## src/rtl/dvbc_qam_demapper.sv

```systemverilog
// DVB-C QAM symbol demapper: undoes the differential coding of the two MSBs
// of each m-tuple (16..256-QAM) and repacks the tuples MSB-first into bytes.
module dvbc_qam_demapper (
  input  logic       clk_i,
  input  logic       rst_i,
  input  logic [2:0] qam_mode_i,
  input  logic       sync_i,
  input  logic [7:0] sym_i,
  input  logic       sym_valid_i,
  output logic       sym_ready_o,
  output logic [7:0] byte_o,
  output logic       byte_valid_o,
  input  logic       byte_ready_i
);

  // Left-aligned bit buffer; valid bits are r_acc[15 -: r_cnt].
  logic [15:0] r_acc;
  logic [3:0]  r_cnt;
  logic        r_ref_i;
  logic        r_ref_q;

  logic [3:0]  w_m;
  logic [3:0]  w_shift;
  logic [7:0]  w_aligned;
  logic        w_i;
  logic        w_q;
  logic        w_ref_i;
  logic        w_ref_q;
  logic        w_d;
  logic        w_a;
  logic        w_b;
  logic [7:0]  w_tuple;
  logic        w_pop;
  logic        w_push;
  logic [15:0] w_base_acc;
  logic [3:0]  w_base_cnt;
  logic [15:0] w_ins;
  logic [15:0] w_keep;
  logic [15:0] w_acc_nxt;
  logic [3:0]  w_cnt_nxt;

  // Handshake and output view of the buffer
  assign byte_valid_o = r_cnt[3];
  assign byte_o       = r_acc[15:8];
  assign sym_ready_o  = ~r_cnt[3] | byte_ready_i;
  assign w_pop        = byte_valid_o & byte_ready_i;
  assign w_push       = sym_valid_i & sym_ready_o;

  // Bits per symbol from the runtime constellation selection
  always_comb begin
    w_m = 4'd8;
    case (qam_mode_i)
      3'd0:    w_m = 4'd4;
      3'd1:    w_m = 4'd5;
      3'd2:    w_m = 4'd6;
      3'd3:    w_m = 4'd7;
      default: w_m = 4'd8;
    endcase
  end

  // Differential decode; the symbol is left-aligned first so I/Q always sit
  // at bits 7/6 and the unused low bits fill with zeros.
  always_comb begin
    w_shift   = 4'd8 - w_m;
    w_aligned = sym_i << w_shift;
    w_i       = w_aligned[7];
    w_q       = w_aligned[6];
    w_ref_i   = sync_i ? 1'b0 : r_ref_i;
    w_ref_q   = sync_i ? 1'b0 : r_ref_q;
    w_d       = w_i ^ w_q ^ w_ref_i ^ w_ref_q;
    w_a       = w_d ? (w_i ^ w_ref_q) : (w_i ^ w_ref_i);
    w_b       = w_d ? (w_q ^ w_ref_i) : (w_q ^ w_ref_q);
    w_tuple   = {w_a, w_b, w_aligned[5:0]};
  end

  // Next buffer contents: pop first, then append the tuple behind what remains
  always_comb begin
    w_base_acc = w_pop ? {r_acc[7:0], 8'h00} : r_acc;
    if (sync_i)
      w_base_cnt = '0;
    else if (w_pop)
      w_base_cnt = r_cnt - 4'd8;
    else
      w_base_cnt = r_cnt;
    w_ins     = {w_tuple, 8'h00} >> w_base_cnt;
    w_keep    = ~(16'hFFFF >> w_base_cnt);
    w_acc_nxt = w_base_acc;
    w_cnt_nxt = w_base_cnt;
    if (w_push) begin
      w_acc_nxt = (w_base_acc & w_keep) | w_ins;
      w_cnt_nxt = w_base_cnt + w_m;
    end
  end

  // Buffer, fill count and differential reference registers
  always_ff @(posedge clk_i or posedge rst_i) begin
    if (rst_i) begin
      r_acc   <= '0;
      r_cnt   <= '0;
      r_ref_i <= 1'b0;
      r_ref_q <= 1'b0;
    end else begin
      r_acc <= w_acc_nxt;
      r_cnt <= w_cnt_nxt;
      if (w_push) begin
        r_ref_i <= w_i;
        r_ref_q <= w_q;
      end else if (sync_i) begin
        r_ref_i <= 1'b0;
        r_ref_q <= 1'b0;
      end
    end
  end

endmodule

```

## config.mk

```make
export PLATFORM = ihp-sg13g2
export DESIGN_NAME = dvbc_qam_demapper
export DESIGN_NICKNAME = d
export VERILOG_FILES = /design/src/rtl/dvbc_qam_demapper.sv
export SDC_FILE = /design/constraint.sdc
export NUM_CORES = 1
export LEC_CHECK = 0
export BUFFER_PORTS_ARGS = -buffer_cell sg13g2_buf_2
export CORE_MARGIN = 35
export CORE_UTILIZATION = 61
export CTS_BUF_LIST = sg13g2_buf_4
export DETAILED_ROUTE_END_ITERATION = 6
export PLACE_DENSITY = 0.87
export SETUP_SLACK_MARGIN = 0.2
export SYNTH_ARGS = -nofsm -noshare
export SYNTH_HDL_FRONTEND = slang
export SYNTH_SLANG_ARGS = --single-unit
```

## constraint.sdc

```tcl
create_clock -name clk_i -period 2 [get_ports clk_i]
set_clock_uncertainty 0.2 [all_clocks]
set_input_delay 0.4 -clock clk_i [delete_from_list [all_inputs] [get_ports clk_i]]
set_output_delay 0.4 -clock clk_i [all_outputs]
set_load 0.005 [all_outputs]
```

Word-level counts from Yosys, hierarchy flattened
Cells that the tools add are included.
Widths: inputs -> output; s select.
{"block": "totals", "in_bits": 16, "mem_bits_ro": 0, "word_cells": 40, "memories": 0, "latch_bits": 0, "mem_bits_rw": 0, "reg_bits": 22, "out_inout_bits": 10}
{"block": "op_classes", "n_div": 0, "n_mux": 12, "shift": 3, "eq_ne": 3, "bitwise_logic": 14, "magnitude_cmp": 0, "n_reduce_logical": 1, "mul": 0, "addsub": 3}
{"operator": "$mux 16", "count": 2}
{"operator": "$and 16x16->16", "count": 1}
{"operator": "$not 16->16", "count": 1}
{"operator": "$or 16x16->16", "count": 1}
{"operator": "$pmux 4 s4", "count": 1}
{"operator": "$shr 16x4->16", "count": 1}
{"operator": "$shr 16x4->16 const A", "count": 1}
{"operator": "$mux 4", "count": 3}
{"operator": "$shl 8x4->8", "count": 1}
{"operator": "$xor 1x1->1", "count": 7}
{"operator": "$eq 3x2->1 const B", "count": 2}
{"operator": "$mux 1", "count": 6}
{"operator": "$add 4x4->4", "count": 1}
{"operator": "$sub 4x4->4 const A", "count": 1}
{"operator": "$sub 4x4->4 const B", "count": 1}
{"operator": "$eq 3x1->1 const B", "count": 1}
{"operator": "$logic_not 3->1", "count": 1}
{"operator": "$and 1x1->1", "count": 2}
{"operator": "$not 1->1", "count": 1}
{"operator": "$or 1x1->1", "count": 1}

Longest topological paths before layout
Gate-level depths: netlist of the first run.
{"block": "logic_depth", "word_depth": 11, "mapped_depth": 9, "ltp_nobuf": 7}

Worst setup path before layout of the first run
Ideal clock, no wire load.
{"block": "synth_timing", "kind": "input-to-reg", "start": "input port qam_mode_i[1]", "end": "register r_acc[13]", "path_buffers": 2, "t_arrival_ns": 1.436, "t_required_ns": 1.674, "path_stages": 9, "setup_time_ns": 0.126, "setup_slack_ns": 0.239, "cell_sequence": "buf_8 -> mux2_1 -> a221oi_1 -> buf_4 -> or2_2 -> a21oi_1 -> or3_1 -> a221oi_1 -> o21ai_1"}
{"block": "synth_via", "elab_chain_len": 11}
{"element": "start, declared", "line": "6", "rtl": "input logic [2:0] qam_mode_i,"}
{"element": "$eq 3x2->1 (tied with other cells)", "line": "52", "rtl": "case (qam_mode_i)"}
{"element": "$pmux 4 s4 *", "line": "52"}
{"element": "$sub 4x4->4 *", "line": "64", "rtl": "w_shift = 4'd8 - w_m;"}
{"element": "$shl 8x4->8 *", "line": "65", "rtl": "w_aligned = sym_i << w_shift;"}
{"element": "$xor 1x1->1 (3 in a row)", "line": "70", "rtl": "w_d = w_i ^ w_q ^ w_ref_i ^ w_ref_q;"}
{"element": "$mux 1, on equally long branches", "line": "72, 71"}
{"element": "$shr 16x4->16 *", "line": "85", "rtl": "w_ins = {w_tuple, 8'h00} >> w_base_cnt;"}
{"element": "$or 16x16->16 *", "line": "90", "rtl": "w_acc_nxt = (w_base_acc & w_keep) | w_ins;"}
{"element": "$mux 16 *", "line": "89", "rtl": "if (w_push) begin"}
{"element": "via w_acc_nxt[13]", "line": "39", "rtl": "logic [15:0] w_acc_nxt;"}
{"element": "end signal, assigned", "line": "103", "rtl": "r_acc <= w_acc_nxt;"}
{"element": "end, declared", "line": "17", "rtl": "logic [15:0] r_acc;"}
The timed path passes the listed nets; every way through them passes the cells marked *.

Worst setup path in the final report of the first run
{"block": "layout_timing", "start": "input port qam_mode_i[1]", "end": "register r_acc[12]"}
{"block": "layout_via", "elab_chain_len": 11}
{"element": "$eq 3x2->1 (tied with other cells)", "line": "52"}
{"element": "$pmux 4 s4 *", "line": "52"}
{"element": "$sub 4x4->4 *", "line": "64"}
{"element": "$shl 8x4->8 *", "line": "65"}
{"element": "$xor 1x1->1 (3 in a row)", "line": "70"}
{"element": "$mux 1, on equally long branches", "line": "72, 71"}
{"element": "$shr 16x4->16 *", "line": "85"}
{"element": "$or 16x16->16 *", "line": "90"}
{"element": "$mux 16 *", "line": "89"}
Mark *: on every way between the ends. The rest lies on a longest branch, timed or not.

==> results of run 1 <==
## sequential cells by signal (all words and copies together), names as in the netlist
name,count
r_ref_q,1
r_acc,15
r_cnt,4
r_ref_i,1
## area by class of cell
cell class	instances	area share
multi-input cells	215	0.574
flip-flops and latches	21	0.273
repair buffers	53	0.118
clock buffers	5	0.0192
inverters	8	0.0115
clock inverters	3	0.00433
## through the flow
| stage | instances | setup slack, ps |
|---|---|---|
| 5_1_grt | 305 | 210 |
| 3_5_place_dp | 294 | -2.73 |
| 4_1_cts | 303 | 274 |
| 3_3_place_gp | 294 | 60.3 |
| 2_1_floorplan | 273 | 239 |
| 6_report | 305 | 293 |
## power breakdown
part / internal, mW / total (mW) / switching, mW
sequential: 0.649 / 0.679 / 0.0303
combinational: 0.161 / 0.346 / 0.184
clock: 0.0967 / 0.197 / 0.0997
total: 0.907 / 1.22 / 0.314
## routing by layer
metal   vias up  GRT usage
Metal1     1019          -
Metal5        -          0
Metal2      897      0.119
Metal4        0          0
Metal3       78     0.0714
## critical path: stages
cell,delay [ps]
buf_4,90
mux2_1,170
a221oi_1,150
buf_2,130
buf_4,120
inv_1,60
mux2_1,120
mux4_1,190
nand2_1,60
a22oi_1,70
## worst paths after layout
path / start / to / slack, ps / cells after the start
hold / removal: r_acc[4] / r_acc[4] / 80 / 2
setup reg to reg: r_cnt[0] / r_acc[8] / 490 / 7
max in group asynchronous: rst_i / r_ref_q / 940 / 3
min in group asynchronous: rst_i / r_cnt[0] / 320 / 2
setup / recovery: qam_mode_i[1] / r_acc[12] / 290 / 10
hold reg to reg: r_acc[4] / r_acc[4] / 80 / 2
## layout by cell type (no fill, tap or decap), types with 2 or more instances in the layout
cell type / count
buf_4: 7
a21o_1: 4
nor4_1: 3
and3_1: 4
o21ai_1: 35
and2_1: 11
nand2_1: 28
inv_1: 11
nor2_1: 22
nor3_1: 5
xor2_1: 2
buf_2: 25
mux2_1: 13
a22oi_1: 9
dfrbpq_1: 21
nor2b_1: 9
or2_1: 3
a21oi_1: 17
nand2b_1: 17
or3_1: 3
a221oi_1: 5
xnor2_1: 3
buf_1: 26
nand3b_1: 3
nand3_1: 10
## kinds of logic (layout without fill, tap and decap cells)
logic type | after synthesis | in the layout
buf+inv | 37 | 69
simple gates | 125 | 125
mux | 14 | 14
xor+xnor | 5 | 5
compound gates | 71 | 71
flops | 21 | 21
## timing repair
item                                    in CTS  in global routing
pin swaps                                    1                  2
resized for setup                            0                  4
gates cloned                                 0                  0
endpoints found under the setup margin       1                  6
setup buffers                                1                  2
==> run_results.csv, run 1 <==
group,metric,value,unit
floorplan,nWellTaps,0,
timing,rsz0062_at_grt,"false",
setup_path,start_kind,"input pin",
synth,synth_comb_area_leader,"simple AND/OR/NAND/NOR gates",
floorplan,die_w,146,um
floorplan,initial_core_util,0.648,
synth,yosysWarnings,1,
synth,post_synth.cell_area_avg,12.9,um^2
global_route,grt_pass1_vias,1920,
timing,fmax,0.586,GHz
timing,worst_pin_slew,254,ps
placed_design,io_buffers,25,
global_route,track_usage,0.0464,
clock_tree,worstSkewPairLatency,200,ps
detailed_routing,metal4WireLength,366,um
floorplan,io_pins,26,
synth,synth_xor_area_frac,0.0206,
clock_tree,h-tree-depth,2,
clock_tree,tritoncts,"built",
detailed_routing,wl_metal2,3830,um
detailed_routing,viasPerCell,6.54,
timing,tns,0,ps
detailed_routing,drc,0,
synth,synth_compound_area_frac,0.199,
finish,drive_above_1_share,0.121,
placed_design,hpwl,6000,um
hold_path,hold_class,"reg2reg",
synth,synth.most_common_cell,"o21ai_1",
clock_tree,hold_buffers,0,
detailed_routing,vias,1994,
finish,nets,320,
detailed_routing,post_drt_wl_per_cell,24.3,um
timing,drv_fanout,0,
synth,synth_ff_type,"dfrbpq_1",
finish,seq_area,1030,um^2
synth,synth_mux_area_frac,0.0776,
finish,n_fill_cell,281,
setup_path,arrival,1570,ps
synth,netlist_area,3530,um^2
synth,ys_seq_elements,21,
synth,synth_fp_nets,289,
synth,synth_top_area_share,0.291,
power,p_per_area,324,nW/um^2
timing,finalCritPeriodShare,0.854,
power,ir_drop,2.88,mV
setup_path,critPathCaptureType,"flip-flop",
clock_tree,path_clk_slew,40,ps
clock_tree,root_buffer,"buf_4",
finish,synthToLayoutAreaGrowth,6.78,%
global_route,grt_pass1_wl,11800,um
clock_tree,cts_made_buffers,5,
timing,final_hold_viol_count,0,
global_route,grt_max_degree,9,
detailed_routing,drt_wl_total,7420,um
detailed_routing,highest_layer,"Metal4",
placed_design,dpl-instance-area,3640,um^2
synth,synth.largest_area_cell,"dfrbpq_1",
clock_tree,cts.sinks,21,
timing,finalCriticalPeriod,1710,ps
finish,multiInputGateArea,2160,um^2
detailed_routing,dr.pass1.iters,4,
detailed_routing,drtIter0Drc,135,
synth,synth_cells,273,
timing,setup_viol,0,
placed_design,gp_congestion,0.488,
power,power_leakage,123,nW
run,maxCapViolations,0,
finish,fin_util,0.692,
power,finalPower,1.22,mW
setup_path,worstPathRequired,1860,ps
floorplan,row_count,19,
synth,ys_types,33,
floorplan,die_h,146,um
finish,diodes,0,
synth,ys_top_cells_by_area,"dfrbpq_1 29%, o21ai_1 9.0%, mux2_1 6.7%",
synth,synth_commonest_cells,"35 x o21ai_1, 28 x nand2_1, 24 x buf_1",
clock_tree,cts_buffer_depth,2,
global_route,grt.overflow.total,0,
synth,synth-simple-area-share,0.313,
setup_path,critical_path_class,"in2reg",
timing,slew_headroom,0.899,
global_route,antenna_found_initial,0,
finish,finalInstanceArea,3770,um^2
detailed_routing,antenna_left,0,
floorplan,core,5450,um^2
timing,slew_viol_final,0,
status,status,"finished, final reports clean",
synth,synth-seq-area-share,0.291,
timing,timing.hold.ws,84.1,ps
floorplan,dieArea,21300,um^2
setup_path,crit_fanout,7,
detailed_routing,wl_metal3,3220,um
Power figures use the tool's default switching activity.
==> inputs of run 2 (changes only) <==
- CORE_UTILIZATION: 61 -> 60
- GPL_TIMING_DRIVEN: unset -> 0
- PLACE_DENSITY: 0.87 -> 0.85
==> run 2 against run 1 <==
Non-clock buffer count is 33 higher. Sequential share of layout area shrank 2.7 points. Sequential power about the same. Power increased by 5.3%. Final area up 11%. Die area up 0.86%. Global-route usage increased by 0.56 points. Critical path type unchanged.
==> run_results.csv, run 2 (synthesized netlist as in run 1, its figures left out) <==
group,metric,value,unit
status,status,"finished, final reports clean",
setup_path,r2r_setup_slack,330,ps
finish,drive_above_1_share,0.136,
power,seqPwrFrac,0.525,
timing,fmax,0.550,GHz
clock_tree,tritoncts,"built",
finish,nets,353,
power,ir_drop,4.43,mV
setup_path,critical_path_class,"in2reg",
setup_path,start_kind,"input pin",
timing,finalCriticalPeriod,1820,ps
timing,setup_viol,0,
clock_tree,hold_buffers,0,
timing,timing.hold.ws,86.8,ps
floorplan,die_h,147,um
timing,slew_viol_final,0,
floorplan,initial_core_util,0.644,
timing,drv_fanout,0,
global_route,track_usage,0.0520,
detailed_routing,drc,0,
global_route,antenna_found_initial,0,
power,p_per_area,307,nW/um^2
detailed_routing,vias,2189,
setup_path,worst-path-buf-inv,5,
floorplan,nWellTaps,0,
run,maxCapViolations,0,
detailed_routing,drt_wl_total,8460,um
finish,mostFrequentLayoutCells,"53 x buf_1, 35 x o21ai_1, 28 x nand2_1",
clock_tree,cts_made_buffers,5,
detailed_routing,antenna_left,0,
global_route,grt_pass1_wl,13000,um
setup_path,critical_path.cell_chain,"buf_16, buf_16, mux2_1, a221oi_1, buf_4, buf_8, or2_2, a21oi_2, or3_1, a221oi_1, buf_2, o21ai_1",
power,p_sw,0.335,mW
placed_design,gp_congestion,0.488,
setup_path,critPathCaptureType,"flip-flop",
floorplan,die_w,147,um
timing,slew_headroom,0.904,
global_route,grt_max_degree,9,
timing,finalCritPeriodShare,0.909,
clock_tree,worstSkewPairLatency,200,ps
setup_path,slowest_stage,"a221oi_1",
setup_path,crit_fanout,5,
placed_design,hpwl,6260,um
detailed_routing,dr.pass1.iters,4,
floorplan,row_count,19,
power,comb_power_share,0.318,
clock_tree,root_buffer,"buf_4",
finish,diodes,0,
finish,reg_top3,"r_acc (15), r_cnt (4)",
clock_tree,h-tree-depth,2,
global_route,grt_pass1_vias,2041,
floorplan,io_pins,26,
timing,fin_ws,182,ps
floorplan,dieArea,21500,um^2
power,pwr-share-clk,0.157,
power,p_int,0.951,mW
detailed_routing,drtIter0Drc,152,
finish,fin_cells,338,
timing,rsz0062_at_grt,"true",
clock_tree,cts_buffer_depth,2,
placed_design,dpl-instance-area,3880,um^2
placed_design,io_buffers,22,
setup_path,max_stage_delay,170,ps
clock_tree,path_clk_slew,40,ps
finish,synthToLayoutAreaGrowth,18.5,%
floorplan,core,5480,um^2
setup_path,arrival,1680,ps
finish,largest_register_ffs,15,
global_route,grt.overflow.total,0,
setup_path,crit_family,"buffers and inverters",
power,power_leakage,109,nW
finish,largest-register,"r_acc",
timing,final_hold_viol_count,0,
finish,finalInstanceArea,4180,um^2
hold_path,hold_class,"reg2reg",
placed_design,dp_slack,-325,ps
timing,worst_pin_slew,240,ps
detailed_routing,post_drt_wl_per_cell,25.0,um
detailed_routing,viasPerCell,6.48,
setup_path,worstPathRequired,1870,ps
placed_design,dp.cells,315,
finish,layout_commonest_cell,"buf_1",
clock_tree,cts.sinks,21,
power,p_sw_frac,0.261,
==> run 2: cell types whose count changed in the layout (fill, tap and decap cells not counted) <==
cell      change
buf_16        +3
nor2_1        -1
a21oi_1       -1
a21oi_2       +1
nand2b_1      +1
buf_8         +3
nand2b_2      -1
nor2b_1       -2
buf_1        +27
nor2_2        +1
nor2b_2       +2
==> run 2: area by class of cell <==
| class | instances | area (um^2) |
|---|---|---|
| plain buffers | 29 | 328 |
| clock buffers | 5 | 72.6 |
| clock inverters | 3 | 16.3 |
| fillers | 250 | 1300 |
| inverters | 8 | 43.5 |
| multi-input cells | 215 | 2180 |
| flip-flops and latches | 21 | 1030 |
| repair buffers | 57 | 519 |
==> run 2: worst paths after layout <==
path	start	to	depth (start not counted)
min in group asynchronous	rst_i	r_acc[9]	3
worst min-delay path	r_acc[4]	r_acc[4]	2
worst max register to register	r_cnt[3]	r_acc[9]	9
worst max-delay path	qam_mode_i[1]	r_acc[9]	12
worst min register to register	r_acc[4]	r_acc[4]	2
max in group asynchronous	rst_i	r_acc[14]	4
==> run 2: what timing repair did <==
| action | CTS | global route |
|---|---|---|
| pin swaps | 5 | 11 |
| gates cloned | 0 | 0 |
| resized for setup | 11 | 6 |
| setup buffers | 9 | 6 |
| setup endpoints to repair | 8 | 9 |
==> run 2: worst min-delay path, stage by stage, from the launching register on <==
cell,delay (ps)
dfrbpq_1,180
nand2_1,30
nand2_1,40
==> run 2: metrics by stage <==
stage           util  total power [mW]  TNS, ps
6_report       0.763              1.29        0
5_1_grt        0.763              1.35        0
4_1_cts        0.751              1.28        0
3_5_place_dp   0.707              1.06    -1570
3_3_place_gp   0.681              1.04        0
2_1_floorplan      -             0.935        0
==> run 2: metal layers <==
metal	part of all wire	GRT usage	wire, um	vias up
Metal1	-	-	-	1083
Metal2	0.46	0.129	3910	961
Metal3	0.43	0.0805	3630	145
Metal4	0.11	0.00388	914	0
Metal5	0	0	0	-
==> run 2: power by group through the flow <==
stage	Clock (mW)	Sequential, mW	Combinational [mW]
floorplan	0	0.673	0.261
global placement	0	0.681	0.356
detailed placement	0	0.684	0.374
CTS	0.204	0.676	0.396
global route	0.219	0.680	0.450
finish	0.202	0.676	0.409
==> inputs of run 3 (changes only) <==
- CORE_ASPECT_RATIO: unset -> 0.9
==> run 3 against run 2 <==
Sequential power is essentially flat. Utilization grew 0.85 points. Combinational power grew 4%. Critical path depth grew 1. Critical path type unchanged. Final area grew 1.2%. Worst hold slack gained 2.2 ps. Die area is essentially flat. Highest routed layer is now Metal5.
==> run_results.csv, run 3 (synthesized netlist as in run 1, its figures left out) <==
group,metric,value,unit
placed_design,dp.cells,315,
clock_tree,tritoncts,"built",
timing,setup_viol,0,
global_route,grt_pass1_wl,13400,um
power,power_leakage,106,nW
finish,nets,355,
timing,tns,0,ps
finish,mostFrequentLayoutCells,"52 x buf_1, 35 x o21ai_1, 27 x nand2_1",
clock_tree,path_clk_slew,50,ps
finish,diodes,0,
floorplan,die_w,151,um
setup_path,worstPathRequired,1860,ps
global_route,grt_pass1_vias,2140,
clock_tree,root_buffer,"buf_4",
clock_tree,worstSkewPairLatency,190,ps
finish,synthToLayoutAreaGrowth,19.9,%
global_route,grt.overflow.total,0,
timing,timing.hold.ws,89.0,ps
timing,drv_fanout,0,
global_route,grt_use_metal2,0.137,
finish,fin_cells,340,
detailed_routing,drt_wl_total,8510,um
hold_path,hold_class,"reg2reg",
floorplan,io_pins,26,
floorplan,dieArea,21500,um^2
timing,fmax,0.541,GHz
setup_path,start_kind,"input pin",
timing,slew_headroom,0.901,
timing,final_hold_viol_count,0,
setup_path,timing.rr.end,"r_acc[9]",
placed_design,gp_congestion,0.488,
detailed_routing,wl_metal3,3640,um
finish,largest_register_ffs,15,
setup_path,crit_fanout,6,
setup_path,r2r-start,"r_cnt[3]",
timing,rsz0062_at_grt,"true",
hold_path,min_path_cells,2,
setup_path,critPathCaptureType,"flip-flop",
clock_tree,cts.sinks,21,
global_route,antenna_found_initial,0,
setup_path,critical_path_class,"in2reg",
finish,layout_commonest_cell,"buf_1",
clock_tree,cts_made_buffers,5,
timing,slew_viol_final,0,
timing,fin_ws,150,ps
placed_design,io_buffers,22,
timing,finalCriticalPeriod,1850,ps
finish,largest-register,"r_acc",
timing,finalCritPeriodShare,0.925,
detailed_routing,dr.pass1.iters,4,
detailed_routing,antenna_left,0,
floorplan,initial_core_util,0.644,
hold_path,min_to,"r_acc[4]",
floorplan,row_count,18,
detailed_routing,post_drt_wl_per_cell,25.0,um
setup_path,arrival,1710,ps
placed_design,dp_slack,-375,ps
finish,reg_top3,"r_acc (15), r_cnt (4)",
power,ir_drop,6.80,mV
clock_tree,h-tree-depth,2,
floorplan,nWellTaps,0,
status,status,"finished, final reports clean",
power,p_per_area,307,nW/um^2
power,finalPower,1.30,mW
hold_path,min_from,"r_acc[4]",
setup_path,r2r_setup_slack,330,ps
placed_design,hpwl,6560,um
floorplan,core,5490,um^2
detailed_routing,metal4WireLength,428,um
detailed_routing,viasPerCell,6.32,
detailed_routing,drc,0,
timing,worst_pin_slew,248,ps
run,maxCapViolations,0,
floorplan,die_h,143,um
detailed_routing,drtIter0Drc,184,
global_route,grtUsagemetal3,0.0848,
finish,drive_above_1_share,0.144,
setup_path,r2r_cells,9,
detailed_routing,wl_metal2,4410,um
global_route,top_usage_layer,"Metal2",
global_route,grt_max_degree,9,
clock_tree,cts_buffer_depth,2,
detailed_routing,vias,2149,
global_route,metal4_usage,0.000837,
global_route,track_usage,0.0542,
run 3: cell count changes in the layout (fill, tap and decap cells not counted), sizes merged:
cell / previous run / this run
buf: 91 / 93
run 3: area by class of cell:
type	instances	area [um^2]
Buffer	29	328
Clock buffer	5	72.6
Clock inverter	3	16.3
Fill cell	256	1250
Inverter	8	45.4
Multi-Input combinational cell	215	2170
Sequential cell	21	1030
Timing Repair Buffer	59	573
run 3: metrics by stage:
stage / area [um^2] / util
after global placement: 3730 / 0.680
after global routing: 4230 / 0.772
after CTS: 4150 / 0.757
final: 4230 / 0.772
after floorplan: 3530 / -
after detailed placement: 3880 / 0.706
run 3: power by group:
group / internal [mW] / total, mW / switching, mW
clock: 0.0967 / 0.198 / 0.101
sequential: 0.649 / 0.676 / 0.0270
combinational: 0.214 / 0.426 / 0.212
total: 0.960 / 1.30 / 0.340
run 3: metal layers:
layer,share of wire,up-vias
Metal1,-,1088
Metal4,0.050,4
Metal5,0.0048,-
Metal3,0.43,84
Metal2,0.52,973
run 3: repair_timing:
action	4_1_cts	5_1_grt
gates resized for setup	14	9
setup endpoints to repair	8	10
hold buffers	0	0
setup buffers	12	5
pin swaps	7	12
run 3: worst max-delay path by stage:
stage	start	end	slack [ps]
floorplan	qam_mode_i[1]	r_acc[13]	240
global placement	qam_mode_i[0]	r_acc[9]	20
detailed placement	qam_mode_i[1]	r_acc[9]	-380
CTS	qam_mode_i[1]	r_acc[9]	150
global route	qam_mode_i[1]	r_acc[9]	40
finish	qam_mode_i[1]	r_acc[11]	150
run 3: critical path: stages:
cell and delay (ps):
buf_16 50, buf_16 60, buf_1 60, mux2_1 150, o21ai_1 200, or2_1 140
buf_8 80, nor2_2 40, or3_1 160, buf_1 70, buf_1 60, a221oi_1 140
a22oi_1 80
